<file path="config.mk">
export PLATFORM = asap7
export DESIGN_NAME = column_buffer_arbiter
export DESIGN_NICKNAME = d
export VERILOG_FILES = /design/src/rtl/column_buffer_pkg.sv /design/src/rtl/vsync_edge_detect.sv /design/src/rtl/column_buffer_arbiter.sv
export SDC_FILE = /design/constraint.sdc
export NUM_CORES = 1
export LEC_CHECK = 0
export BUFFER_PORTS_ARGS = -buffer_cell BUFx4_ASAP7_75t_R
export CAP_MARGIN = 20
export CORE_MARGIN = 1.5
export CORE_UTILIZATION = 45
export CORNER = TC
export CTS_BUF_LIST = BUFx8_ASAP7_75t_R
export DETAILED_ROUTE_END_ITERATION = 7
export PLACE_DENSITY = 0.85
export SLEW_MARGIN = 15
export SYNTH_ARGS = -nofsm -noshare
export SYNTH_HDL_FRONTEND = slang
export SYNTH_SLANG_ARGS = --single-unit
</file>
<file path="constraint.sdc">
# times in ps, capacitances in fF
create_clock -name clk -period 470 [get_ports clk]
set_input_delay 70.5 -clock clk [delete_from_list [all_inputs] [get_ports clk]]
set_output_delay 70.5 -clock clk [all_outputs]
set_load 1 [all_outputs]
</file>
<file path="src/rtl/column_buffer_pkg.sv">
// column_buffer_pkg: shared constants, FSM state type and RAM address packing
// for the column buffer arbiter.
package column_buffer_pkg;

  localparam int unsigned COLUMNS = 320;
  localparam int unsigned INDEX_W = 9;
  localparam int unsigned DATA_W  = 16;

  typedef enum logic [1:0] {
    IDLE    = 2'd0,
    RD_ADDR = 2'd1,
    RD_DATA = 2'd2,
    WR      = 2'd3
  } state_t;

  // RAM word address: buffer select on top of the column index.
  function automatic logic [INDEX_W:0] mem_address(input logic buf_sel,
                                                   input logic [INDEX_W-1:0] index);
    return {buf_sel, index};
  endfunction

endpackage

</file>
<file path="src/rtl/vsync_edge_detect.sv">
// vsync_edge_detect: registered one-cycle pulse on a falling edge of v_sync.
module vsync_edge_detect (
  input  logic clk,
  input  logic clr,
  input  logic v_sync,
  output logic fall_pulse
);

  logic v_sync_q;

  // Delay v_sync one cycle and flag a high-to-low transition.
  always_ff @(posedge clk) begin
    if (clr) begin
      v_sync_q   <= 1'b1;
      fall_pulse <= 1'b0;
    end else begin
      v_sync_q   <= v_sync;
      fall_pulse <= v_sync_q & ~v_sync;
    end
  end

endmodule

</file>
<file path="src/rtl/column_buffer_arbiter.sv">
// column_buffer_arbiter: owns the single-port column RAM holding front/back
// column buffers, arbitrates GPU lookups (priority) against CPU writes and
// lands the front/back swap inside vertical blanking.
// Optional: `define COLUMN_BUFFER_CLEAR_EN to zero the new back buffer after
// every swap.
module column_buffer_arbiter
  import column_buffer_pkg::*;
(
  input  logic                  clk,
  input  logic                  clr,
  input  logic                  v_sync,
  input  logic                  gpu_rd_req,
  input  logic [INDEX_W-1:0]    gpu_rd_index,
  output logic [DATA_W-1:0]     gpu_distance,
  output logic [DATA_W-1:0]     gpu_texture,
  output logic                  gpu_rd_valid,
  input  logic                  cpu_wr_req,
  input  logic [INDEX_W-1:0]    cpu_wr_index,
  input  logic [2*DATA_W-1:0]   cpu_wr_data,
  output logic                  cpu_wr_ack,
  output logic                  cpu_wr_err,
  input  logic                  cpu_swap_req,
  output logic                  swap_pending,
  output logic                  swap_done,
  output logic                  front_buffer,
  output logic [INDEX_W:0]      mem_addr,
  output logic                  mem_we,
  output logic [2*DATA_W-1:0]   mem_wdata,
  input  logic [2*DATA_W-1:0]   mem_rdata,
  output logic                  clear_busy
);

  localparam logic [INDEX_W-1:0] LAST_COL = INDEX_W'(COLUMNS - 1);

  state_t              state, state_nxt;
  logic [INDEX_W:0]    addr_nxt;
  logic                we_nxt, ack_nxt, valid_nxt, err_nxt;
  logic [2*DATA_W-1:0] wdata_nxt;
  logic [DATA_W-1:0]   dist_nxt, tex_nxt;
  logic                rd_oob, rd_oob_nxt;
  logic                gpu_in_range, cpu_in_range;
  logic                v_fall, armed, swap_apply, cpu_hold;

  assign gpu_in_range = (gpu_rd_index <= LAST_COL);
  assign cpu_in_range = (cpu_wr_index <= LAST_COL);

  vsync_edge_detect u_vsync_edge (
    .clk        (clk),
    .clr        (clr),
    .v_sync     (v_sync),
    .fall_pulse (v_fall)
  );

  // The falling-edge pulse arms the swap directly so it can land in the same
  // cycle the edge is seen; the armed register carries it until v_sync rises.
  assign swap_apply = (state == IDLE) && !v_sync && (armed || v_fall) &&
                      swap_pending && !clear_busy;

`ifdef COLUMN_BUFFER_CLEAR_EN
  logic [INDEX_W-1:0] clear_idx;
  logic               clear_step;

  // A CPU grant in the swap cycle would race the clear, so hold it off too.
  assign cpu_hold = clear_busy || swap_apply;

  // Clear sequencer: walk the new back buffer once after each swap.
  always_ff @(posedge clk) begin
    if (clr) begin
      clear_busy <= 1'b0;
      clear_idx  <= '0;
    end else if (swap_apply) begin
      clear_busy <= 1'b1;
      clear_idx  <= '0;
    end else if (clear_step) begin
      if (clear_idx == LAST_COL) clear_busy <= 1'b0;
      clear_idx <= clear_idx + INDEX_W'(1);
    end
  end
`else
  assign cpu_hold   = 1'b0;
  assign clear_busy = 1'b0;
`endif

  // Next-state and registered-output decode for the RAM port FSM.
  always_comb begin
    state_nxt  = state;
    addr_nxt   = mem_addr;
    we_nxt     = 1'b0;
    wdata_nxt  = mem_wdata;
    ack_nxt    = 1'b0;
    valid_nxt  = 1'b0;
    err_nxt    = cpu_wr_err;
    dist_nxt   = gpu_distance;
    tex_nxt    = gpu_texture;
    rd_oob_nxt = rd_oob;
`ifdef COLUMN_BUFFER_CLEAR_EN
    clear_step = 1'b0;
`endif
    unique case (state)
      IDLE: begin
        if (gpu_rd_req) begin
          state_nxt  = RD_ADDR;
          addr_nxt   = mem_address(front_buffer, gpu_rd_index);
          rd_oob_nxt = !gpu_in_range;
        end else if (cpu_wr_req && !cpu_hold) begin
          state_nxt = WR;
          addr_nxt  = mem_address(~front_buffer, cpu_wr_index);
          we_nxt    = cpu_in_range;
          wdata_nxt = cpu_wr_data;
          ack_nxt   = 1'b1;
          if (!cpu_in_range) err_nxt = 1'b1;
        end
`ifdef COLUMN_BUFFER_CLEAR_EN
        else if (clear_busy) begin
          addr_nxt   = mem_address(~front_buffer, clear_idx);
          we_nxt     = 1'b1;
          wdata_nxt  = '0;
          clear_step = 1'b1;
        end
`endif
      end
      RD_ADDR: state_nxt = RD_DATA;
      RD_DATA: begin
        state_nxt = IDLE;
        valid_nxt = 1'b1;
        if (rd_oob) begin
          dist_nxt = '0;
          tex_nxt  = '0;
        end else begin
          dist_nxt = mem_rdata[DATA_W-1:0];
          tex_nxt  = mem_rdata[2*DATA_W-1:DATA_W];
        end
      end
      WR:      state_nxt = IDLE;
      default: state_nxt = IDLE;
    endcase
  end

  // FSM state and RAM-port / GPU / CPU result registers.
  always_ff @(posedge clk) begin
    if (clr) begin
      state        <= IDLE;
      mem_addr     <= '0;
      mem_we       <= 1'b0;
      mem_wdata    <= '0;
      cpu_wr_ack   <= 1'b0;
      cpu_wr_err   <= 1'b0;
      gpu_rd_valid <= 1'b0;
      gpu_distance <= '0;
      gpu_texture  <= '0;
      rd_oob       <= 1'b0;
    end else begin
      state        <= state_nxt;
      mem_addr     <= addr_nxt;
      mem_we       <= we_nxt;
      mem_wdata    <= wdata_nxt;
      cpu_wr_ack   <= ack_nxt;
      cpu_wr_err   <= err_nxt;
      gpu_rd_valid <= valid_nxt;
      gpu_distance <= dist_nxt;
      gpu_texture  <= tex_nxt;
      rd_oob       <= rd_oob_nxt;
    end
  end

  // Swap bookkeeping: request merge, per-frame arming, front toggle.
  always_ff @(posedge clk) begin
    if (clr) begin
      front_buffer <= 1'b0;
      swap_pending <= 1'b0;
      swap_done    <= 1'b0;
      armed        <= 1'b0;
    end else begin
      swap_done <= swap_apply;
      if (swap_apply) begin
        front_buffer <= ~front_buffer;
        armed        <= 1'b0;
      end else if (v_sync) begin
        armed <= 1'b0;
      end else if (v_fall) begin
        armed <= 1'b1;
      end
      if (swap_apply)        swap_pending <= 1'b0;
      else if (cpu_swap_req) swap_pending <= 1'b1;
    end
  end

endmodule

</file>
==> results of run 1 <==
[critical path: cells and delay by family]
kind | cells | cell delay, ps
and+or+nand+nor | 1 | 87
buffers and inverters | 2 | 102
AOI/OAI and AO/OA | 1 | 47
[worst paths after layout]
kind                                 start           end  slack [ps]  cells past startpoint
worst max-delay path            gpu_rd_req  mem_wdata[8]         183                      4
worst min-delay path                   clr    cpu_wr_err          43                      2
worst max register to register    state[0]  mem_wdata[8]         210                      3
worst min register to register  cpu_wr_err    cpu_wr_err          54                      1
[report_power, final]
group          total (mW)  internal, mW  switching, mW
Clock               0.155        0.0817         0.0733
Sequential          0.247         0.241        0.00642
Combinational       0.100        0.0600         0.0400
Total               0.503         0.383          0.120
[state kept, by name, indices dropped and copies added, names as in the netlist]
signal	count
cpu_wr_ack	1
gpu_rd_valid	1
swap_done	1
cpu_wr_err	1
mem_addr	10
u_vsync_edge.fall_pulse	1
rd_oob	1
gpu_texture	16
mem_we	1
state	2
front_buffer	1
mem_wdata	32
gpu_distance	16
swap_pending	1
u_vsync_edge.v_sync_q	1
armed	1
[area by class of cell]
cell class / instances / share of cell area [%]
Tie cell: 1 / 0.06368
Clock buffer: 11 / 2.802
Sequential cell: 87 / 36.93
Clock inverter: 5 / 0.4033
Inverter: 87 / 5.561
Tap cell: 76 / 3.226
Multi-Input combinational cell: 165 / 25.71
Timing Repair Buffer: 170 / 25.30
[stage by stage]
step                worst slack, ps  area (um^2)  std cells  utilization, %
floorplan                     249.8        49.43        372               -
global placement              131.2        66.34        585           62.04
detailed placement            128.1        66.48        586           62.18
CTS                           189.5        68.69        602           64.24
global route                  175.8        68.69        602           64.24
finish                        182.8        68.69        602           64.24
[cells by family (layout without fill, tap and decap cells)]
family	after synthesis	count (layout)	synth area share [%]
compound gates	94	94	21.77
xor+xnor	1	1	0.3245
simple gates	70	70	13.63
other cells	1	1	0.08850
buf+inv	119	273	12.86
flops	87	87	51.33
[layer usage]
layer	vias up	track usage [%]	wire length (um)
M4	82	5.444	208
M3	349	14.69	527
M6	0	0	0
M5	0	3.684	73
M1	1577	-	-
M2	2084	18.39	468
M7	-	0	0
[cells in the final DEF, fill, tap and decap left out, types with 4 or more instances in the layout]
master and count:
OR2x2 9, AND2x2 12, OA211x2 44, AO21x1 11, AO32x1 32, BUFx4 168, NOR2x1 4, INVx2 5
BUFx8 11, OR4x1 34, DFFHQNx1 87, INVx1 87
==> flow_metrics.env, run 1 <==
export IMPL_status="completed"
export IMPL_finalClockSkew_ps=2.785
export IMPL_cp_required_ps=510
export IMPL_cp_max_fo=48
export IMPL_vias=4092
export IMPL_cap_violations=0
export IMPL_wl_per_cell_um=2.123
export IMPL_ys_flop_type="DFFHQNx1"
export IMPL_die_area_um2=181.7
export IMPL_period_minus_slack_ps=287.2
export IMPL_synth_area_per_cell_um2=0.1329
export IMPL_initial_utilization_pct=46.22
export IMPL_yosysSeqAreaShare_pct=51.33
export IMPL_routed_wl_um=1278
export IMPL_die_w_um=13.48
export IMPL_power_leakage_nw=67.46
export IMPL_synth_nets=460
export IMPL_hold_violations=0
export IMPL_p_per_area_mw_per_mm2=7316
export IMPL_cts_tree="done"
export IMPL_drive_gt1_share_pct=48.48
export IMPL_synthDistinctLibCells=24
export IMPL_grt_setup_unrepaired="no"
export IMPL_htreeDepth=3
export IMPL_drcViolationCount=0
export IMPL_numCtsBuffers=9
export IMPL_antenna_cells=0
export IMPL_setup_viol=0
export IMPL_hp_class="in -> reg"
export IMPL_num_io_pins=170
export IMPL_hold_worst_slack_ps=43.30
export IMPL_area_growth_pct=38.97
export IMPL_route_antenna_remaining_nets=0
export IMPL_ys_top_cells_by_count="DFFHQNx1, INVx1, OA211x2"
export IMPL_syn_area_um2=49.43
export IMPL_grt_pass1_vias=3833
export IMPL_clk_latency_ps=53
export IMPL_cts_setup_buffers=0
export IMPL_max_vdd_ir_drop_mv=2.874
export IMPL_grt_pass1_wl_um=1968
export IMPL_row_count=38
export IMPL_drtIter0Drc=183
export IMPL_ys_seq_elements=87
export IMPL_crit_type="in -> reg"
export IMPL_cts_hold_buf=0
export IMPL_synthArstFlopShare_pct=0
export IMPL_min_period_over_period_pct=61.10
export IMPL_critPathLaunchType="input port"
export IMPL_critPathArrivalTime_ps=327
export IMPL_yosys_warnings=1
export IMPL_synth_most_common_cell="DFFHQNx1"
export IMPL_synthCells=372
export IMPL_grt_max_degree=49
export IMPL_cp_cell_sequence="BUFx4 > INVx1 > AND3x2 > OA211x2"
export IMPL_finalNetCount=609
export IMPL_vias_per_cell=6.797
export IMPL_hpwlAfterDp_um=957.9
export IMPL_cts_sinks=87
export IMPL_max_clock_freq_mhz=3482
export IMPL_slew_headroom_pct=33.55
export IMPL_cts_resized=0
export IMPL_crit_slowest_cell="AND3x2"
export IMPL_max_stage_delay_ps=87
export IMPL_coreArea_um2=106.9
export IMPL_drv_slew=0
export IMPL_clkTransAtPathRegs_ps=16
export IMPL_cts_root_buffer="BUFx8"
export IMPL_yosys_top_cells_area="DFFHQNx1, OA211x2, INVx1"
export IMPL_portBuffers=168
export IMPL_p_total_mw=0.5025
export IMPL_critPathCaptureType="register"
export IMPL_drtPass1Iterations=4
export IMPL_worstMarginPinSlew_ps=212.6
export IMPL_multi_input_area_um2=17.66
export IMPL_synth_top_area_cell="DFFHQNx1"
export IMPL_clockBufferDepth=2
export IMPL_seq_area_um2=25.37
export IMPL_fill_cells=515
export IMPL_grt_util_all_layers_pct=8.490
export IMPL_yosysTopAreaCellShare_pct=51.33
export IMPL_dieHeight_um=13.48
export IMPL_overflow=0
export IMPL_gp_congestion=0.5694
export IMPL_tns_ps=0
Note: power is estimated with default switching activity, not from simulation.
==> run 2: changes to the inputs <==
- ABC_AREA: unset -> 1
- PLACE_DENSITY: 0.85 -> 0.86
- clock period: 470 -> 245 ps (I/O delays scaled with it)
==> flow_metrics.env, run 2 <==
export IMPL_status="completed"
export IMPL_crit_type="reg -> out"
export IMPL_critPathLaunchType="register"
export IMPL_yosysSeqAreaShare_pct=44.95
export IMPL_coreArea_um2=123.7
export IMPL_route_antenna_remaining_nets=0
export IMPL_numCtsBuffers=9
export IMPL_wl_per_cell_um=1.783
export IMPL_grt_pass1_vias=3990
export IMPL_fin_util_pct=61.59
export IMPL_top_register="mem_wdata"
export IMPL_yosys_top_cells_area="DFFHQNx1, INVx1, AOI21x1"
export IMPL_grt_pass1_wl_um=1918
export IMPL_min_period_over_period_pct=84.68
export IMPL_setup_viol=0
export IMPL_cap_violations=0
export IMPL_design_area_um2=76.21
export IMPL_largest_reg_flops=32
export IMPL_wl_m4_um=141
export IMPL_portBuffers=168
export IMPL_critPathArrivalTime_ps=171
export IMPL_grt_setup_unrepaired="no"
export IMPL_highest_layer="M5"
export IMPL_cp_max_fo=3
export IMPL_routed_wl_um=1225
export IMPL_synth_nets=528
export IMPL_gp_congestion=0.5260
export IMPL_critPathCaptureType="primary output"
export IMPL_max_vdd_ir_drop_mv=8.800
export IMPL_max_clock_freq_mhz=4820
export IMPL_crit_slowest_cell="DFFHQNx1"
export IMPL_die_w_um=14.20
export IMPL_cts_tree="done"
export IMPL_synthArstFlopShare_pct=0
export IMPL_overflow=0
export IMPL_grt_max_degree=38
export IMPL_drv_slew=0
export IMPL_synth_most_common_cell="INVx1"
export IMPL_synth_area_per_cell_um2=0.1283
export IMPL_synthDistinctLibCells=29
export IMPL_p_per_area_mw_per_mm2=12730
export IMPL_clockBufferDepth=2
export IMPL_drtIter0Drc=45
export IMPL_ys_top_cells_by_count="INVx1, DFFHQNx1, AOI21x1"
export IMPL_antenna_cells=0
export IMPL_fill_cells=637
export IMPL_grt_util_all_layers_pct=7.503
export IMPL_hp_class="in -> reg"
export IMPL_tns_ps=0
export IMPL_power_leakage_nw=72.64
export IMPL_finalNetCount=689
export IMPL_die_area_um2=201.6
export IMPL_yosys_warnings=1
export IMPL_worstMarginPinSlew_ps=136.9
export IMPL_synthCells=440
export IMPL_drcViolationCount=0
export IMPL_area_growth_pct=35.03
export IMPL_placed_cell_area_um2=74.23
export IMPL_slew_headroom_pct=57.21
export IMPL_row_count=41
export IMPL_max_stage_delay_ps=65
export IMPL_cts_setup_buffers=0
export IMPL_ys_flop_type="DFFHQNx1"
export IMPL_cts_hold_buf=0
export IMPL_drive_gt1_share_pct=44.63
export IMPL_layout_common_cells="BUFx4, INVx1, DFFHQNx1"
export IMPL_clk_latency_ps=54
export IMPL_reg_top3="mem_wdata (32), gpu_distance (16), gpu_texture (16)"
export IMPL_cp_required_ps=208
export IMPL_m2_length_um=458
export IMPL_cp_cell_sequence="INVx1 > BUFx4"
export IMPL_htreeDepth=3
export IMPL_drtPass1Iterations=2
export IMPL_initial_utilization_pct=45.61
export IMPL_synth_top_area_cell="DFFHQNx1"
export IMPL_clkTransAtPathRegs_ps=17
export IMPL_hold_violations=0
export IMPL_ys_seq_elements=87
export IMPL_hold_worst_slack_ps=8.961
export IMPL_layout_commonest_cell="BUFx4"
export IMPL_finalClockSkew_ps=2.823
export IMPL_cts_root_buffer="BUFx8"
export IMPL_dieHeight_um=14.20
export IMPL_syn_area_um2=56.44
export IMPL_hpwlAfterDp_um=989.9
export IMPL_cts_resized=0
export IMPL_yosysTopAreaCellShare_pct=44.95
export IMPL_cts_sinks=87
export IMPL_vias=4001
export IMPL_wl_m3_um=525
export IMPL_vias_per_cell=5.824
export IMPL_num_io_pins=170
export IMPL_period_minus_slack_ps=207.5
-- run 2: changes by cell type after synthesis, sizes merged, moves of 9 or more --
cell,change
NOR2,+14
OR4,-34
OAI21,+31
AO21,-9
INV,+39
AOI21,+38
OA211,-43
AO22,+32
AND2,+28
AO32,-32
-- run 2: path summary, 6_finish.rpt --
check | startpoint | to | slack (ps) | cells past startpoint
worst min register to register | u_vsync_edge.v_sync_q | u_vsync_edge.fall_pulse | 51 | 1
worst max-delay path | front_buffer | front_buffer | 38 | 2
worst max register to register | state[1] | mem_addr[6] | 39 | 5
worst min-delay path | cpu_wr_data[29] | mem_wdata[29] | 9 | 3
-- run 2: metrics by stage --
stage | setup WS, ps | power (mW) | std cells
2_1_floorplan | 42.69 | 0.6176 | 440
3_3_place_gp | 25.17 | 0.7040 | 672
3_5_place_dp | 21.29 | 0.7069 | 672
4_1_cts | 33.60 | 0.9779 | 687
5_1_grt | 27.65 | 1.002 | 687
6_report | 37.53 | 0.9700 | 687
-- run 2: critical path, delay by kind of cell (launching register included) --
family,cells,cell delay (ps)
buf+inv,2,52
flops,1,65
-- run 2: layout make-up --
type / count / area, um^2 / area share, %
clock buffers: 10 / 1.750 / 2.296
clock inverters: 5 / 0.2333 / 0.3061
inverters: 126 / 5.599 / 7.346
multi-input cells: 199 / 22.66 / 29.73
flip-flops and latches: 87 / 25.37 / 33.29
well taps: 82 / 2.391 / 3.138
tie cells: 1 / 0.04374 / 0.05739
repair buffers: 177 / 18.17 / 23.84
-- run 2: power by group --
part | internal, mW | total (mW) | switching (mW) | leakage [nW]
Sequential | 0.462 | 0.471 | 0.00886 | 19.4
Combinational | 0.119 | 0.220 | 0.101 | 50.7
Clock | 0.142 | 0.279 | 0.137 | 2.54
-- run 2: kinds of logic after synthesis --
family,share of synthesized area [%]
other,0.07750
xor gates and xnor gates,0.2842
and+or+nand+nor,11.91
DFF,44.95
AOI/OAI and AO/OA,27.95
buffers and inverters,14.83
-- run 2: layer usage --
metal	global-route usage [%]	vias up
M7	0	-
M6	0	0
M5	3.947	0
M4	3.970	98
M3	13.66	238
M2	15.63	2003
M1	-	1662
==> run 3: changes to the inputs <==
- PLACE_DENSITY: 0.86 -> 0.83
- clock period: 245 -> 208 ps (I/O delays scaled with it)
==> flow_metrics.env, run 3 (synthesis results as in run 2) <==
export IMPL_dieHeight_um=14.20
export IMPL_stdcell_count=693
export IMPL_grt_max_degree=34
export IMPL_cts_root_buffer="BUFx8"
export IMPL_antenna_cells=0
export IMPL_grt_pass1_wl_um=1965
export IMPL_drv_slew=0
export IMPL_row_count=41
export IMPL_die_w_um=14.20
export IMPL_gp_congestion=0.5264
export IMPL_coreArea_um2=123.7
export IMPL_critPathArrivalTime_ps=169
export IMPL_path_buf_inv=2
export IMPL_p_total_mw=1.142
export IMPL_placed_cells=677
export IMPL_top_register="mem_wdata"
export IMPL_portBuffers=168
export IMPL_largest_reg_flops=32
export IMPL_hold_violations=0
export IMPL_htreeDepth=3
export IMPL_power_leakage_nw=73.90
export IMPL_num_io_pins=170
export IMPL_crit_type="reg -> out"
export IMPL_min_period_over_period_pct=96.44
export IMPL_route_antenna_remaining_nets=0
export IMPL_hpwlAfterDp_um=1004
export IMPL_setup_viol=0
export IMPL_die_area_um2=201.6
export IMPL_layout_common_cells="BUFx4, INVx1, DFFHQNx1"
export IMPL_cp_required_ps=177
export IMPL_layout_commonest_cell="BUFx4"
export IMPL_tns_ps=0
export IMPL_clkTransAtPathRegs_ps=17
export IMPL_finalNetCount=695
export IMPL_grt_setup_unrepaired="no"
export IMPL_finalClockSkew_ps=2.363
export IMPL_wl_m3_um=525
export IMPL_grt_util_all_layers_pct=7.686
export IMPL_vias_per_cell=5.799
export IMPL_cap_violations=0
export IMPL_m2_length_um=439
export IMPL_drcViolationCount=0
export IMPL_max_vdd_ir_drop_mv=9.639
export IMPL_cts_tree="done"
export IMPL_cp_cell_sequence="INVx1 > BUFx4"
export IMPL_max_clock_freq_mhz=4985
export IMPL_cpLargestDelayFamily="flip-flops"
export IMPL_reg_top3="mem_wdata (32), gpu_distance (16), gpu_texture (16)"
export IMPL_wl_per_cell_um=1.766
export IMPL_slew_headroom_pct=75.71
export IMPL_wl_m4_um=129
export IMPL_grt_pass1_vias=4161
export IMPL_vias=4019
export IMPL_drtPass1Iterations=3
export IMPL_status="completed"
export IMPL_initial_utilization_pct=45.61
export IMPL_seq_area_um2=25.37
export IMPL_clockBufferDepth=2
export IMPL_critPathLaunchType="register"
export IMPL_drive_gt1_share_pct=45.50
export IMPL_drtIter0Drc=37
export IMPL_numCtsBuffers=9
export IMPL_routed_wl_um=1224
export IMPL_critPathCaptureType="primary output"
export IMPL_crit_slowest_cell="DFFHQNx1"
export IMPL_p_per_area_mw_per_mm2=14830
export IMPL_highest_layer="M5"
export IMPL_period_minus_slack_ps=200.6
export IMPL_hp_class="in -> reg"
export IMPL_r2r_setup_slack_ps=9
export IMPL_max_stage_delay_ps=64
export IMPL_worstMarginPinSlew_ps=77.72
export IMPL_cts_sinks=87
export IMPL_fill_cells=597
export IMPL_multi_input_area_um2=22.66
export IMPL_clk_latency_ps=53
export IMPL_overflow=0
export IMPL_area_growth_pct=36.45
export IMPL_cp_max_fo=3
==> run 3: changes by cell type in the layout (fill, tap and decap cells not counted), sizes merged <==
cell | previous run | this run
INV | 131 | 132
BUF | 187 | 192
==> run 3: final cells by class <==
class,instances,share of cell area (%)
well taps,82,3.105
flip-flops and latches,87,32.94
inverters,126,7.270
repair buffers,183,24.69
tie cells,1,0.05680
clock buffers,9,2.045
clock inverters,6,0.4733
multi-input cells,199,29.42
==> run 3: worst paths after layout <==
check | start | cells after the start | end
min reg2reg | u_vsync_edge.v_sync_q | 1 | u_vsync_edge.fall_pulse
max reg2reg | state[1] | 5 | mem_wdata[7]
max | front_buffer | 2 | front_buffer
min | cpu_wr_data[0] | 3 | mem_wdata[0]
==> run 3: metrics by stage <==
step / utilization (%) / hold WS [ps] / setup WS, ps / cell area (um^2)
3_3_place_gp: 60.48 / 49.05 / 6.909 / 74.84
4_1_cts: 62.05 / 1.605 / 1.625 / 76.78
2_1_floorplan: - / 35.72 / 5.688 / 56.44
6_report: 62.24 / 3.628 / 7.414 / 77.01
3_5_place_dp: 60.48 / 49.13 / 1.833 / 74.84
5_1_grt: 62.24 / 0.8314 / 0.3637 / 77.01
==> run 3: timing repair <==
action	4_1_cts	5_1_grt
endpoints found under the hold margin	0	0
setup endpoints to repair	0	16
hold buffers	0	0
setup buffers	0	1
gates resized for setup	0	3
==> run 3: per-layer routing <==
metal  vias to the layer above  global-route usage [%]
M7                           -                       0
M6                           0                       0
M5                           0                   5.187
M4                         107                   3.511
M3                         234                   13.90
M2                        2004                   15.61
M1                        1674                       -
==> run 3: worst register-to-register path, stage delays in order, from the launching register on <==
cell	delay [ps]
DFFHQNx1	69
NAND2x2	22
NOR2x2	24
BUFx12f	31
OAI21x1	25
AOI21x1	16
==> run 3: power by group <==
| part | internal (mW) | total, mW | switching [mW] |
|---|---|---|---|
| Combinational | 0.145 | 0.266 | 0.120 |
| Sequential | 0.544 | 0.555 | 0.0103 |
| Clock | 0.156 | 0.322 | 0.166 |
